## src/rtl/alu_issue_stage.sv

```systemverilog
// ALU issue stage: decodes a MIPS instruction into ALU operands
// and registers them for the execute stage.
module alu_issue_stage (
  input  logic        clk,
  input  logic        reset,
  input  logic        in_valid,
  input  logic [31:0] instr,
  input  logic [31:0] rs_data,
  input  logic [31:0] rt_data,
  input  logic        stall,
  input  logic        flush,
  output logic        in_ready,
  output logic        out_valid,
  output logic [3:0]  alu_cnt,
  output logic [31:0] input1,
  output logic [31:0] input2,
  output logic [4:0]  shamt,
  output logic [4:0]  dest_reg,
  output logic        reg_write,
  output logic        illegal,
  output logic [15:0] issue_count
);

  typedef struct packed {
    logic [3:0]  cnt;
    logic [31:0] in1;
    logic [31:0] in2;
    logic [4:0]  sh;
    logic [4:0]  dest;
    logic        wr;
    logic        ill;
  } dec_t;

  localparam logic [3:0] ALU_ADD = 4'b0000;
  localparam logic [3:0] ALU_SUB = 4'b0001;
  localparam logic [3:0] ALU_NOT = 4'b0010;
  localparam logic [3:0] ALU_SLL = 4'b0011;
  localparam logic [3:0] ALU_SRL = 4'b0100;
  localparam logic [3:0] ALU_AND = 4'b0101;
  localparam logic [3:0] ALU_OR  = 4'b0110;
  localparam logic [3:0] ALU_SLT = 4'b0111;

  logic [5:0]  opcode;
  logic [5:0]  funct;
  logic [31:0] sext;
  logic [31:0] zext;
  logic        ok;
  dec_t        d;
  logic        unused_rs_idx;

  assign opcode        = instr[31:26];
  assign funct         = instr[5:0];
  assign sext          = {{16{instr[15]}}, instr[15:0]};
  assign zext          = {16'b0, instr[15:0]};
  assign unused_rs_idx = ^instr[25:21];
  assign in_ready      = !stall;

  always_comb begin
    d  = '0;
    ok = 1'b1;
    unique case (opcode)
      6'h00: begin
        d.dest = instr[15:11];
        d.wr   = 1'b1;
        d.in1  = rs_data;
        d.in2  = rt_data;
        unique case (funct)
          6'h20: d.cnt = ALU_ADD;
          6'h22: d.cnt = ALU_SUB;
          6'h27: d.cnt = ALU_NOT;
          6'h24: d.cnt = ALU_AND;
          6'h25: d.cnt = ALU_OR;
          6'h2A: d.cnt = ALU_SLT;
          6'h00, 6'h02: begin
            d.cnt = (funct == 6'h00) ? ALU_SLL : ALU_SRL;
            d.in1 = rt_data;
            d.in2 = '0;
            d.sh  = instr[10:6];
          end
          default: ok = 1'b0;
        endcase
      end
      6'h08, 6'h23: begin
        d.cnt = ALU_ADD;
        d.in2 = sext;
        d.wr  = 1'b1;
      end
      6'h2B: begin
        d.cnt = ALU_ADD;
        d.in2 = sext;
      end
      6'h0A: begin
        d.cnt = ALU_SLT;
        d.in2 = sext;
        d.wr  = 1'b1;
      end
      6'h0C: begin
        d.cnt = ALU_AND;
        d.in2 = zext;
        d.wr  = 1'b1;
      end
      6'h0D: begin
        d.cnt = ALU_OR;
        d.in2 = zext;
        d.wr  = 1'b1;
      end
      6'h04: begin
        d.cnt = ALU_SUB;
        d.in2 = rt_data;
      end
      default: ok = 1'b0;
    endcase
    if (opcode != 6'h00) begin
      d.in1  = rs_data;
      d.dest = instr[20:16];
    end
    // Unsupported encodings still issue, but carry no operands.
    if (!ok) begin
      d     = '0;
      d.ill = 1'b1;
    end
    if (!in_valid) d = '0;
    if (d.dest == 5'd0) d.wr = 1'b0;
  end

  always_ff @(posedge clk) begin
    if (reset) begin
      out_valid   <= 1'b0;
      alu_cnt     <= '0;
      input1      <= '0;
      input2      <= '0;
      shamt       <= '0;
      dest_reg    <= '0;
      reg_write   <= 1'b0;
      illegal     <= 1'b0;
      issue_count <= '0;
    end else if (flush) begin
      out_valid   <= 1'b0;
      alu_cnt     <= '0;
      input1      <= '0;
      input2      <= '0;
      shamt       <= '0;
      dest_reg    <= '0;
      reg_write   <= 1'b0;
      illegal     <= 1'b0;
    end else if (!stall) begin
      out_valid   <= in_valid;
      alu_cnt     <= d.cnt;
      input1      <= d.in1;
      input2      <= d.in2;
      shamt       <= d.sh;
      dest_reg    <= d.dest;
      reg_write   <= d.wr;
      illegal     <= d.ill;
      issue_count <= issue_count + 16'(in_valid);
    end
  end

endmodule

```

## config.mk

```make
export PLATFORM = ihp-sg13g2
export DESIGN_NAME = alu_issue_stage
export DESIGN_NICKNAME = d
export VERILOG_FILES = /design/src/rtl/alu_issue_stage.sv
export SDC_FILE = /design/constraint.sdc
export NUM_CORES = 1
export LEC_CHECK = 0
export BUFFER_PORTS_ARGS = -buffer_cell sg13g2_buf_2
export CORE_MARGIN = 22
export CORE_UTILIZATION = 40
export DETAILED_ROUTE_END_ITERATION = 6
export GPL_ROUTABILITY_DRIVEN = 0
export PLACE_DENSITY = 0.69
export SLEW_MARGIN = 10
export SYNTH_ARGS = -nofsm -noshare
export SYNTH_HDL_FRONTEND = slang
export SYNTH_SLANG_ARGS = --single-unit
```

## constraint.sdc

```tcl
create_clock -name clk -period 2.1 [get_ports clk]
set_input_delay 0.21 -clock clk [delete_from_list [all_inputs] [get_ports clk]]
set_output_delay 0.21 -clock clk [all_outputs]
set_load 0.05 [all_outputs]
```

### Word-level counts from Yosys, hierarchy flattened

Cells that the tools add are included.

| storage, ports and cells | value |
|---|---|
| output and inout bits | 98 |
| register bits after elaboration | 97 |
| logic and storage cells | 54 |

| cells by class | value |
|---|---|
| multiplexer cells | 15 |
| bitwise gates (word level) | 2 |
| add/subtract/negate cells | 1 |
| reduce and logical (&&, ||, !) cells | 13 |
| eq/ne operators | 14 |

Operators by type and width:

| kind | count |
|---|---|
| 80-bit 2-to-1 mux | 2 |
| 32-bit case mux with 4 select lines | 1 |
| 69-bit 2-to-1 mux | 1 |
| 32-bit 2-to-1 mux | 2 |
| 6-bit equality test, second input constant | 8 |
| 6-bit by 4-bit equality test with 1-bit output, second input constant | 4 |
| 4-bit case mux with 5 select lines | 1 |
| 3-bit case mux with 6 select lines | 1 |
| 16-bit by 1-bit adder with 16-bit output | 1 |
| 6-bit zero test | 2 |
| 10-bit 2-to-1 mux | 1 |
| 8-bit OR reduction | 1 |
| 7-bit OR reduction | 1 |
| 6-bit by 2-bit equality test with 1-bit output, second input constant | 1 |
| 6-bit by 3-bit equality test with 1-bit output, second input constant | 1 |
| 6-bit nonzero test | 1 |
| 2-bit OR reduction | 3 |
| 6-bit OR reduction | 1 |
| 5-bit zero test | 1 |
| 5-bit 2-to-1 mux | 1 |
| 4-bit OR reduction | 1 |
| 1-bit 2-to-1 mux | 3 |
| 3-bit 2-to-1 mux | 1 |
| 1-bit NOT | 2 |
| other kinds (3) | 3 |

### Logic depth before layout (Yosys ltp)

Gate-level depths: netlist of run 1.

| logic depth | value |
|---|---|
| word-level depth | 9 |
| depth in mapped cells | 10 |
| gate-level depth less buffers | 5 |

### Worst setup path before layout of run 1

No wires, ideal clock.

| timing | value |
|---|---|
| path kind | input port to flip-flop |
| from | input instr[30] |
| to | register input2[5] |
| slack | 0.724 ns |
| data required time | 1.972 ns |
| stages | 10 |
| data arrival time | 1.248 ns |
| path through | buf_8 or4_1 buf_4 nor4_2 o21ai_1 a21o_1 buf_4 buf_16 buf_16 o21ai_1 |

| between the ends | value |
|---|---|
| longest elaborated chain between the ends | 5 |
| elaborated cells on any way between the ends | 15 |
| classes of those cells | eq/ne (7); mux (4); reduce/logical (4) |

Ends and longest elaborated chain:

| item | line | RTL |
|---|---|---|
| start, declared | 7 | `input logic [31:0] instr,` |
| 6-bit by 3-bit equality test with 1-bit output, or another cell as far along | 61 | `unique case (opcode)` |
| 7-bit OR reduction (no source line), or another cell as far along | n/a |  |
| 1-bit case mux with 2 select lines / 32-bit case mux with 4 select lines (equally long branches) | 61 |  |
| 80-bit 2-to-1 mux * | 118 | `if (!ok) begin` |
| 80-bit 2-to-1 mux * | 122 | `if (!in_valid) d = '0;` |
| end signal, assigned | 150 | `input2 <= d.in2;` |
| end, declared | 16 | `output logic [31:0] input2,` |

Mark *: on every way between the ends. The rest lies on a longest branch, timed or not.
A chain may end at the register's enable or synchronous reset.

### Final worst setup path of run 1

| timing | value |
|---|---|
| from | input instr[30] |
| to | register input1[24] |

| between the ends | value |
|---|---|
| longest elaborated chain between the ends | 5 |
| elaborated cells on any way between the ends | 15 |
| classes of those cells | eq/ne (7); mux (5); reduce/logical (3) |

Ends and longest elaborated chain:

| item | line | RTL |
|---|---|---|
| 6-bit by 3-bit equality test with 1-bit output, or another cell as far along | 61 |  |
| 7-bit OR reduction (no source line) / 32-bit 2-to-1 mux (equally long branches) | n/a |  |
| 1-bit case mux with 2 select lines / 32-bit 2-to-1 mux (equally long branches) | 61, 113 |  |
| 80-bit 2-to-1 mux * | 118 |  |
| 80-bit 2-to-1 mux * | 122 |  |
| end signal, assigned | 149 | `input1 <= d.in1;` |
| end, declared | 15 | `output logic [31:0] input1,` |

Marks and branches as above.

==> impl_metrics.env, run 1 <==
export IMPL_nets=956
export IMPL_min_path_type="input pin to register"
export IMPL_die_y_um=193
export IMPL_power_leakage_nw=692
export IMPL_finalSetupTns_ns=0
export IMPL_crit_buf_inv=3
export IMPL_ir_drop_uv=7120
export IMPL_synthTopCellsByArea="dfrbpq_1 53%, o21ai_1 7.9%, nand2_1 6.3%, a21oi_1 6.3%, nor2b_1 4.3%"
export IMPL_holdWs_ns=0.0530
export IMPL_initial_core_util_pct=40.6
export IMPL_fillers=1264
export IMPL_netlist_area_leader_share_pct=52.7
export IMPL_top_regs="input1: 32 flops, input2: 32 flops, issue_count: 16 flops"
export IMPL_clock_root_buffer="buf_8"
export IMPL_instances_no_fill=853
export IMPL_drt_iter0_markers=213
export IMPL_drv_fanout=1
export IMPL_syn_inst=547
export IMPL_critPathTopFamily="compound AO/OA/AOI/OAI gates"
export IMPL_vias=4613
export IMPL_yosysWarnings=1
export IMPL_ctsLongestPathBuffers=2
export IMPL_hold_buffers=0
export IMPL_path_max_fanout=8
export IMPL_htree_levels=4
export IMPL_max_freq_mhz=699
export IMPL_io_pins=199
export IMPL_hpwl_mm=19.2
export IMPL_antenna_cells=0
export IMPL_layout_min_cycle_time_ns=1.43
export IMPL_clk_pin_slew_ns=0.03
export IMPL_crit_chain="buf_2, or4_1, nor4_2, o21ai_1, a21o_1, buf_4, buf_1, o21ai_1"
export IMPL_violations="max-fanout violations"
export IMPL_grt_pass1_vias=4848
export IMPL_synth_top_area_cell="dfrbpq_1"
export IMPL_crit_arrival_ns=1.60
export IMPL_max_slew_margin_pct=85.8
export IMPL_top_usage_layer="Metal2"
export IMPL_taps=0
export IMPL_finalWirelength_mm=22.9
export IMPL_clk_latency_ns=0.30
export IMPL_rsz0062_at_grt="false"
export IMPL_path_common_cell="o21ai_1"
export IMPL_cp_required_ns=2.27
export IMPL_hold_viol_final=0
export IMPL_std_cell_rows=39
export IMPL_critPathKind="input pin to register"
export IMPL_syn_to_final_growth_pct=34.1
export IMPL_post_cts_setup_buffers=0
export IMPL_metal4_usage_pct=0.316
export IMPL_drive_gt1_share_pct=26.3
export IMPL_core_area_um2=22000
export IMPL_cts_sinks=96
export IMPL_grt_use_metal2_pct=21.0
export IMPL_worstMarginPinSlew_ns=0.356
export IMPL_grt_use_metal3_pct=12.6
export IMPL_ys_ff_latch=96
export IMPL_dp_cells=836
export IMPL_grt_max_degree=17
export IMPL_skew_ns=0.00128
export IMPL_vias_per_cell=5.41
export IMPL_wl_per_cell_um=26.9
export IMPL_die_x_um=193
export IMPL_cap_viol_max_count=0
export IMPL_cts_resized=0
export IMPL_status="finished, violations left"
export IMPL_track_usage_pct=8.23
export IMPL_seq_area_frac_synth_pct=52.7
export IMPL_io_buffers=192
export IMPL_grt_overflow=0
export IMPL_cts_buffers_inserted=17
export IMPL_finalMaxSlewViolations=0
export IMPL_slowest_stage="or4_1"
export IMPL_finalSetupViolCount=0
export IMPL_yosysUniqueCellTypes=37
export IMPL_drt_first_pass_iters=4
export IMPL_antenna_found_initial=0
export IMPL_mappedNetlistArea_um2=8930
export IMPL_finalCritPeriodShare_pct=68.1
export IMPL_syn_avg_cell_area_um2=16.3
export IMPL_grt_pass1_wl_mm=33.6
export IMPL_cts_tree="done"
export IMPL_dieArea_um2=37400
export IMPL_ant_nets=0
export IMPL_p_per_area_nw_per_um2=366
export IMPL_slowest_delay_ns=0.29
export IMPL_worstSetupEndpointType="register"
export IMPL_start_kind="input pin"
export IMPL_drc=0
where the power goes:
group / switching, mW / internal [mW]
Clock: 0.539 / 1.14
Combinational: 0.130 / 0.0920
Sequential: 0.00223 / 2.48
Total: 0.671 / 3.71
cell usage after synthesis:
cell	number
dfrbpq_1	96
nand2_1	78
o21ai_1	78
a21oi_1	62
nor2b_1	42
buf_1	28
nor2_1	28
a22oi_1	24
xor2_1	11
buf_2	10
and2_1	9
buf_4	8
inv_1	8
nand4_1	8
a21o_1	7
nand3_1	7
xnor2_1	6
or2_1	4
or4_1	4
nand2b_1	3
nor3_1	3
nor4_1	3
and3_1	2
buf_16	2
nand3b_1	2
nor3_2	2
or3_1	2
a21oi_2	1
a221oi_1	1
and4_1	1
buf_8	1
mux2_1	1
nor2_2	1
nor2b_2	1
nor4_2	1
tiehi	1
tielo	1
layer usage:
layer | vias to the layer above | wire [um]
Metal1 | 2466 | -
Metal2 | 2074 | 12500
Metal3 | 73 | 9970
Metal4 | 0 | 418
Metal5 | - | 0
layout make-up:
type / count / area (um2) / share of cell area (%)
clock buffer: 17 / 749 / 6.25
sequential: 96 / 4700 / 39.3
tie: 97 / 704 / 5.88
inverter: 8 / 43.5 / 0.363
timing repair buffer: 243 / 2130 / 17.8
multi-input combinational: 392 / 3650 / 30.4
cell usage in the layout, fill, tap and decap left out, drive strengths merged, types with 5 or more instances in the layout:
| master | Yosys | routed |
|---|---|---|
| nor2 | 29 | 29 |
| o21ai | 78 | 78 |
| inv | 8 | 8 |
| buf | 49 | 260 |
| and2 | 9 | 9 |
| dfrbpq | 96 | 96 |
| a21o | 7 | 7 |
| tiehi | 1 | 96 |
| nand4 | 8 | 8 |
| xor2 | 11 | 11 |
| xnor2 | 6 | 6 |
| nor2b | 43 | 43 |
| nand2 | 78 | 78 |
| a21oi | 63 | 63 |
| nor3 | 5 | 5 |
| nand3 | 7 | 7 |
| a22oi | 24 | 24 |
final timing paths:
check                           slack (ns)                           end                         from  cells past startpoint
worst max-delay path                  0.67       input1[24]$_SDFFE_PP0N_                    instr[30]                      8
worst min-delay path                  0.05   issue_count[0]$_SDFFE_PP0P_                        reset                      2
worst max register to register        0.73  issue_count[12]$_SDFFE_PP0P_  issue_count[2]$_SDFFE_PP0P_                      6
worst min register to register        0.28      dest_reg[2]$_SDFFE_PP0N_     dest_reg[2]$_SDFFE_PP0N_                      2
worst reg2reg max path: cells and delay by family (launching register included):
kind          cells  stage delay [ns]
simple gates      4             0.67
flops             1             0.23
xor+xnor          1             0.12
buf+inv           1             0.23
per-stage QoR:
stage	total power [mW]	worst slack (ns)	util, %	instance area (um2)
5_1_grt	4.50	0.533	54.4	12000
4_1_cts	4.42	0.648	54.4	12000
6_report	4.39	0.669	54.4	12000
3_5_place_dp	2.73	0.323	51.0	11200
2_1_floorplan	2.63	0.724	-	9620
3_3_place_gp	2.72	0.377	51.0	11200
logic make-up (layout without fill, tap and decap cells):
logic type,after synthesis,after routing,synth area share [%]
compound gates,173,173,18.5
flops,96,96,52.7
simple gates,201,201,19.4
mux,1,1,0.203
other cells,2,97,0.163
xor+xnor,17,17,2.76
buf+inv,57,268,6.36
Power figures use the tool's default switching activity.
==> run 2: changes to the inputs <==
Settings changed: PLACE_DENSITY 0.69 to 0.71.
Clock period 2.1 ns to 1.2 ns, I/O delays scaled along.
==> run 2 against run 1 <==
Against the previous run: global-route usage increased by 0.21 points; via count increased by 4.2%; non-clock buffer count increased by 53; critical path depth decreased by 1; largest cell class unchanged; worst hold slack worse by 0.015 ns; register-to-register slack got worse by 0.71 ns; clock-buffer cell count increased by 15; the run still ends with max-fanout violations unresolved; flip-flop and latch count is the same; utilization grew 3.8 points; wire length grew 2.5%.
==> impl_metrics.env, run 2 (same netlist as run 1, synthesis figures left out) <==
export IMPL_worstHoldStart="instr[7]"
export IMPL_path_common_cell="nand4_1"
export IMPL_taps=0
export IMPL_layout_min_cycle_time_ns=1.18
export IMPL_finalWirelength_mm=23.5
export IMPL_r2r_end="issue_count[10]$_SDFFE_PP0P_"
export IMPL_sw_frac_of_total_pct=15.8
export IMPL_pwr_share_clk_pct=39.7
export IMPL_dieArea_um2=37400
export IMPL_rr_worst_depth=7
export IMPL_holdPathEnd="input2[7]$_SDFFE_PP0N_"
export IMPL_rsz0062_at_grt="true"
export IMPL_critPathTopFamily="simple AND/OR/NAND/NOR gates"
export IMPL_worstSetupEndpointType="register"
export IMPL_drv_fanout=1
export IMPL_critPathKind="register to register"
export IMPL_cts_tree="done"
export IMPL_grt_pass1_wl_mm=34.4
export IMPL_status="finished, violations left"
export IMPL_crit_buf_inv=2
export IMPL_die_y_um=193
export IMPL_drive_gt1_share_pct=28.2
export IMPL_io_buffers=192
export IMPL_grt_pass1_vias=5002
export IMPL_power_leakage_nw=659
export IMPL_min_path_cells=3
export IMPL_clk_pin_slew_ns=0.03
export IMPL_htree_levels=4
export IMPL_min_path_type="input pin to register"
export IMPL_ctsLongestPathBuffers=2
export IMPL_drt_first_pass_iters=5
export IMPL_ant_nets=0
export IMPL_worstMarginPinSlew_ns=0.198
export IMPL_clk_latency_ns=0.30
export IMPL_p_int_mw=6.67
export IMPL_path_max_fanout=8
export IMPL_hold_viol_final=0
export IMPL_ir_drop_uv=8060
export IMPL_comb_power_share_pct=5.4
export IMPL_slowest_stage="dfrbpq_2"
export IMPL_violations="max-fanout violations"
export IMPL_grt_overflow=0
export IMPL_wl_metal3_mm=11.0
export IMPL_finalMaxSlewViolations=0
export IMPL_skew_ns=0.00265
export IMPL_antenna_cells=0
export IMPL_drc=0
export IMPL_hpwl_mm=19.5
export IMPL_crit_arrival_ns=1.35
export IMPL_drt_iter0_markers=256
export IMPL_cp_required_ns=1.38
export IMPL_finalSetupViolCount=0
export IMPL_grt_max_degree=17
export IMPL_p_per_area_nw_per_um2=618
export IMPL_cts_sinks=96
export IMPL_syn_to_final_growth_pct=43.5
export IMPL_start_kind="register"
export IMPL_vias=4806
export IMPL_finalPower_mw=7.92
export IMPL_hold_buffers=0
export IMPL_max_slew_margin_pct=92.1
export IMPL_top_regs="input1: 32 flops, input2: 32 flops, issue_count: 16 flops"
export IMPL_nets=1009
export IMPL_final_common_cell="buf_2"
export IMPL_track_usage_pct=8.44
export IMPL_vias_per_cell=5.22
export IMPL_cap_viol_max_count=0
export IMPL_r2r_setup_slack_ns=0.02
export IMPL_metal2_length_mm=11.8
export IMPL_instances_no_fill=921
export IMPL_crit_chain="nand4_1, nor4_2, buf_2, buf_8, nand4_1, xor2_1, nor2_1"
export IMPL_io_pins=199
export IMPL_cts_buffers_inserted=17
export IMPL_pwr_share_seq_pct=54.9
export IMPL_core_area_um2=22000
export IMPL_final_cell_mix="207 x buf_2, 96 x tiehi, 91 x dfrbpq_1, 80 x buf_1"
export IMPL_wl_per_cell_um=25.5
export IMPL_std_cell_rows=39
export IMPL_slowest_delay_ns=0.19
export IMPL_rr_startpoint="issue_count[4]$_SDFFE_PP0P_"
export IMPL_die_x_um=193
export IMPL_max_freq_mhz=851
export IMPL_clock_root_buffer="buf_8"
export IMPL_dr_wl_metal4_um=611
export IMPL_power_switching_mw=1.25
export IMPL_initial_core_util_pct=40.6
export IMPL_finalCritPeriodShare_pct=98.0
export IMPL_dp_cells=885
export IMPL_antenna_found_initial=0
## run 2: cell count changes in the layout (fill, tap and decap cells not counted), sizes merged
| cell | change |
|---|---|
| buf | +68 |
## run 2: how the worst max path moves through the flow
stage | from | slack [ns] | end | cells after the start
floorplan | instr[30] | -0.09 | input2[5]$_SDFFE_PP0N_ | 10
global placement | instr[27] | -0.15 | input1[15]$_SDFFE_PP0N_ | 9
detailed placement | instr[27] | -0.15 | input1[15]$_SDFFE_PP0N_ | 9
CTS | issue_count[4]$_SDFFE_PP0P_ | 0.005 | issue_count[10]$_SDFFE_PP0P_ | 7
global route | issue_count[4]$_SDFFE_PP0P_ | -0.08 | issue_count[10]$_SDFFE_PP0P_ | 7
finish | issue_count[4]$_SDFFE_PP0P_ | 0.02 | issue_count[10]$_SDFFE_PP0P_ | 7
## run 2: per-stage QoR
stage          hold WS (ns)  TNS, ns  utilization [%]  area, um2  setup WS, ns
2_1_floorplan         0.236    -2.66                -       9630       -0.0859
3_3_place_gp          0.271    -6.48             54.1      11900        -0.153
3_5_place_dp          0.276    -7.65             54.1      11900        -0.155
4_1_cts              0.0138        0             58.0      12800       0.00456
5_1_grt              0.0153   -0.295             58.2      12800       -0.0754
6_report             0.0379        0             58.2      12800        0.0245
## run 2: repair_timing
| item | 4_1_cts | 5_1_grt |
|---|---|---|
| gates resized for setup | 0 | 4 |
| setup endpoints to repair | 0 | 9 |
| setup buffers | 0 | 4 |
## run 2: power groups by stage
stage	logic, mW	clock network (mW)	registers, mW
floorplan	0.201	0	4.40
global placement	0.416	0	4.39
detailed placement	0.420	0	4.39
finish	0.430	3.14	4.35
CTS	0.423	3.19	4.35
global route	0.473	3.32	4.35
## run 2: tightest hold or removal path, cell delays in order
cell,delay [ns]
buf_2,0.06
a22oi_1,0.06
o21ai_1,0.06
## run 2: metal layers
| layer | share of wire (%) | track usage, % | vias up |
|---|---|---|---|
| Metal5 | 0 | 0 | - |
| Metal2 | 50 | 20.3 | 2137 |
| Metal4 | 2.6 | 0.353 | 0 |
| Metal3 | 47 | 13.9 | 86 |
| Metal1 | - | - | 2583 |
## run 2: layout make-up
| cell class | count | area [um2] |
|---|---|---|
| Multi-Input combinational cell | 392 | 3660 |
| Tie cell | 97 | 704 |
| Fill cell | 1202 | 9190 |
| Clock buffer | 32 | 858 |
| Timing Repair Buffer | 296 | 2840 |
| Sequential cell | 96 | 4710 |
| Inverter | 8 | 43.5 |
==> run 3: changes to the inputs <==
Settings changed: PLACE_DENSITY 0.71 to unset, PLACE_DENSITY_LB_ADDON set to 0.08.
==> run 3 against run 2 <==
Against the previous run: the flow still finishes with violations (max-fanout violations); via count increased by 0.52%; combinational power increased by 1%; wire length increased by 0.42%; power increased by 0.11%; design area increased by 1.0%.
==> impl_metrics.env, run 3 (same netlist as run 1, synthesis figures left out) <==
export IMPL_grt_overflow=0
export IMPL_start_kind="register"
export IMPL_ir_drop_uv=15900
export IMPL_clock_root_buffer="buf_8"
export IMPL_wl_metal3_mm=10.4
export IMPL_ctsLongestPathBuffers=2
export IMPL_status="finished, violations left"
export IMPL_track_usage_pct=8.38
export IMPL_dieArea_um2=37400
export IMPL_clk_latency_ns=0.30
export IMPL_max_slew_margin_pct=91.7
export IMPL_grt_max_degree=17
export IMPL_p_per_area_nw_per_um2=612
export IMPL_taps=0
export IMPL_htree_levels=4
export IMPL_cts_buffers_inserted=17
export IMPL_antenna_found_initial=0
export IMPL_final_common_cell="buf_2"
export IMPL_min_path_type="input pin to register"
export IMPL_violations="max-fanout violations"
export IMPL_drv_fanout=1
export IMPL_cap_viol_max_count=0
export IMPL_worstMarginPinSlew_ns=0.208
export IMPL_drive_gt1_share_pct=29.0
export IMPL_crit_chain="nand4_1, nor4_2, buf_2, nand4_1, buf_1, or3_1, a21oi_2"
export IMPL_power_leakage_nw=647
export IMPL_crit_arrival_ns=1.35
export IMPL_finalWirelength_mm=23.6
export IMPL_finalCritPeriodShare_pct=97.7
export IMPL_layout_min_cycle_time_ns=1.17
export IMPL_die_x_um=193
export IMPL_cp_required_ns=1.38
export IMPL_die_y_um=193
export IMPL_skew_ns=0.000773
export IMPL_io_pins=199
export IMPL_antenna_cells=0
export IMPL_grt_pass1_wl_mm=34.7
export IMPL_syn_to_final_growth_pct=45.0
export IMPL_metal2_length_mm=12.7
export IMPL_path_common_cell="nand4_1"
export IMPL_max_freq_mhz=853
export IMPL_std_cell_rows=39
export IMPL_drt_iter0_markers=189
export IMPL_vias=4831
export IMPL_wl_per_cell_um=25.6
export IMPL_initial_core_util_pct=40.6
export IMPL_hold_viol_final=0
export IMPL_drt_first_pass_iters=4
export IMPL_slowest_stage="dfrbpq_2"
export IMPL_dp_cells=880
export IMPL_vias_per_cell=5.24
export IMPL_cts_sinks=96
export IMPL_io_buffers=192
export IMPL_top_regs="input1: 32 flops, input2: 32 flops, issue_count: 16 flops"
export IMPL_core_area_um2=22000
export IMPL_hpwl_mm=19.7
export IMPL_slowest_delay_ns=0.19
export IMPL_finalSetupViolCount=0
export IMPL_nets=1010
export IMPL_final_cell_mix="207 x buf_2, 96 x tiehi, 91 x dfrbpq_1, 78 x nand2_1, 78 x o21ai_1"
export IMPL_clk_pin_slew_ns=0.03
export IMPL_ant_nets=0
export IMPL_grt_pass1_vias=4964
export IMPL_instances_no_fill=922
export IMPL_cts_tree="done"
export IMPL_r2r_setup_slack_ns=0.03
export IMPL_worstSetupEndpointType="register"
export IMPL_path_max_fanout=3
export IMPL_rsz0062_at_grt="true"
export IMPL_finalPower_mw=7.93
export IMPL_critPathKind="register to register"
export IMPL_dr_wl_metal4_um=431
export IMPL_drc=0
export IMPL_finalMaxSlewViolations=0
-- run 3: cell count changes in the layout (fill, tap and decap cells not counted) --
cell / previous run / this run
a21oi_2: 1 / 2
buf_8: 17 / 21
dlygate4sd3_1: 0 / 1
buf_1: 80 / 74
buf_4: 8 / 9
a21oi_1: 62 / 61
buf_16: 16 / 17
-- run 3: path summary, 6_finish.rpt --
kind,cells past startpoint,endpoint,startpoint
worst max register to register,7,issue_count[15]$_SDFFE_PP0P_,issue_count[4]$_SDFFE_PP0P_
worst max-delay path,7,issue_count[15]$_SDFFE_PP0P_,issue_count[4]$_SDFFE_PP0P_
worst min-delay path,3,input1[20]$_SDFFE_PP0N_,rt_data[20]
worst min register to register,2,input1[31]$_SDFFE_PP0N_,input1[31]$_SDFFE_PP0N_
-- run 3: critical path: cells and delay by family, from the launching register on --
kind,cells,cell delay (ns)
flops,1,0.19
simple gates,4,0.57
buf+inv,2,0.23
compound gates,1,0.06
-- run 3: area by class of cell --
cell class / count / area [um2]
clock buffer: 32 / 858
fill: 1230 / 9060
inverter: 8 / 43.5
multi-input combinational: 392 / 3660
sequential: 96 / 4710
tie: 97 / 704
timing repair buffer: 297 / 2970
-- run 3: power breakdown --
group | total, mW | switching [mW] | internal [mW]
Combinational | 0.436 | 0.240 | 0.196
Clock | 3.14 | 1.01 | 2.14
Sequential | 4.35 | 0.00379 | 4.34
Total | 7.93 | 1.25 | 6.68
-- run 3: metal layers --
layer,vias to the layer above,share of wire (%),GRT usage (%)
Metal5,-,0,0
Metal4,0,1.8,0
Metal3,91,44,13.0
Metal2,2150,54,21.5
Metal1,2590,-,-
-- run 3: what timing repair did --
| action | CTS | global route |
|---|---|---|
| endpoints found under the setup margin | 2 | 7 |
| hold buffers | 0 | 1 |
| setup buffers | 0 | 9 |
| hold endpoints to repair | 0 | 1 |
| pin swaps | 0 | 0 |
| resized for setup | 2 | 2 |
-- run 3: stage by stage --
step	hold WS, ns	cell area (um2)	setup slack, ns	util (%)	setup TNS (ns)
after CTS	0.0161	12900	0.00397	58.4	0
final	0.0334	13000	0.0279	58.9	0
after global placement	0.272	12000	-0.110	54.5	-5.67
after global routing	0.00579	13000	-0.0660	58.9	-0.183
after detailed placement	0.275	12000	-0.160	54.5	-8.37
after floorplan	0.236	9630	-0.0859	-	-2.66
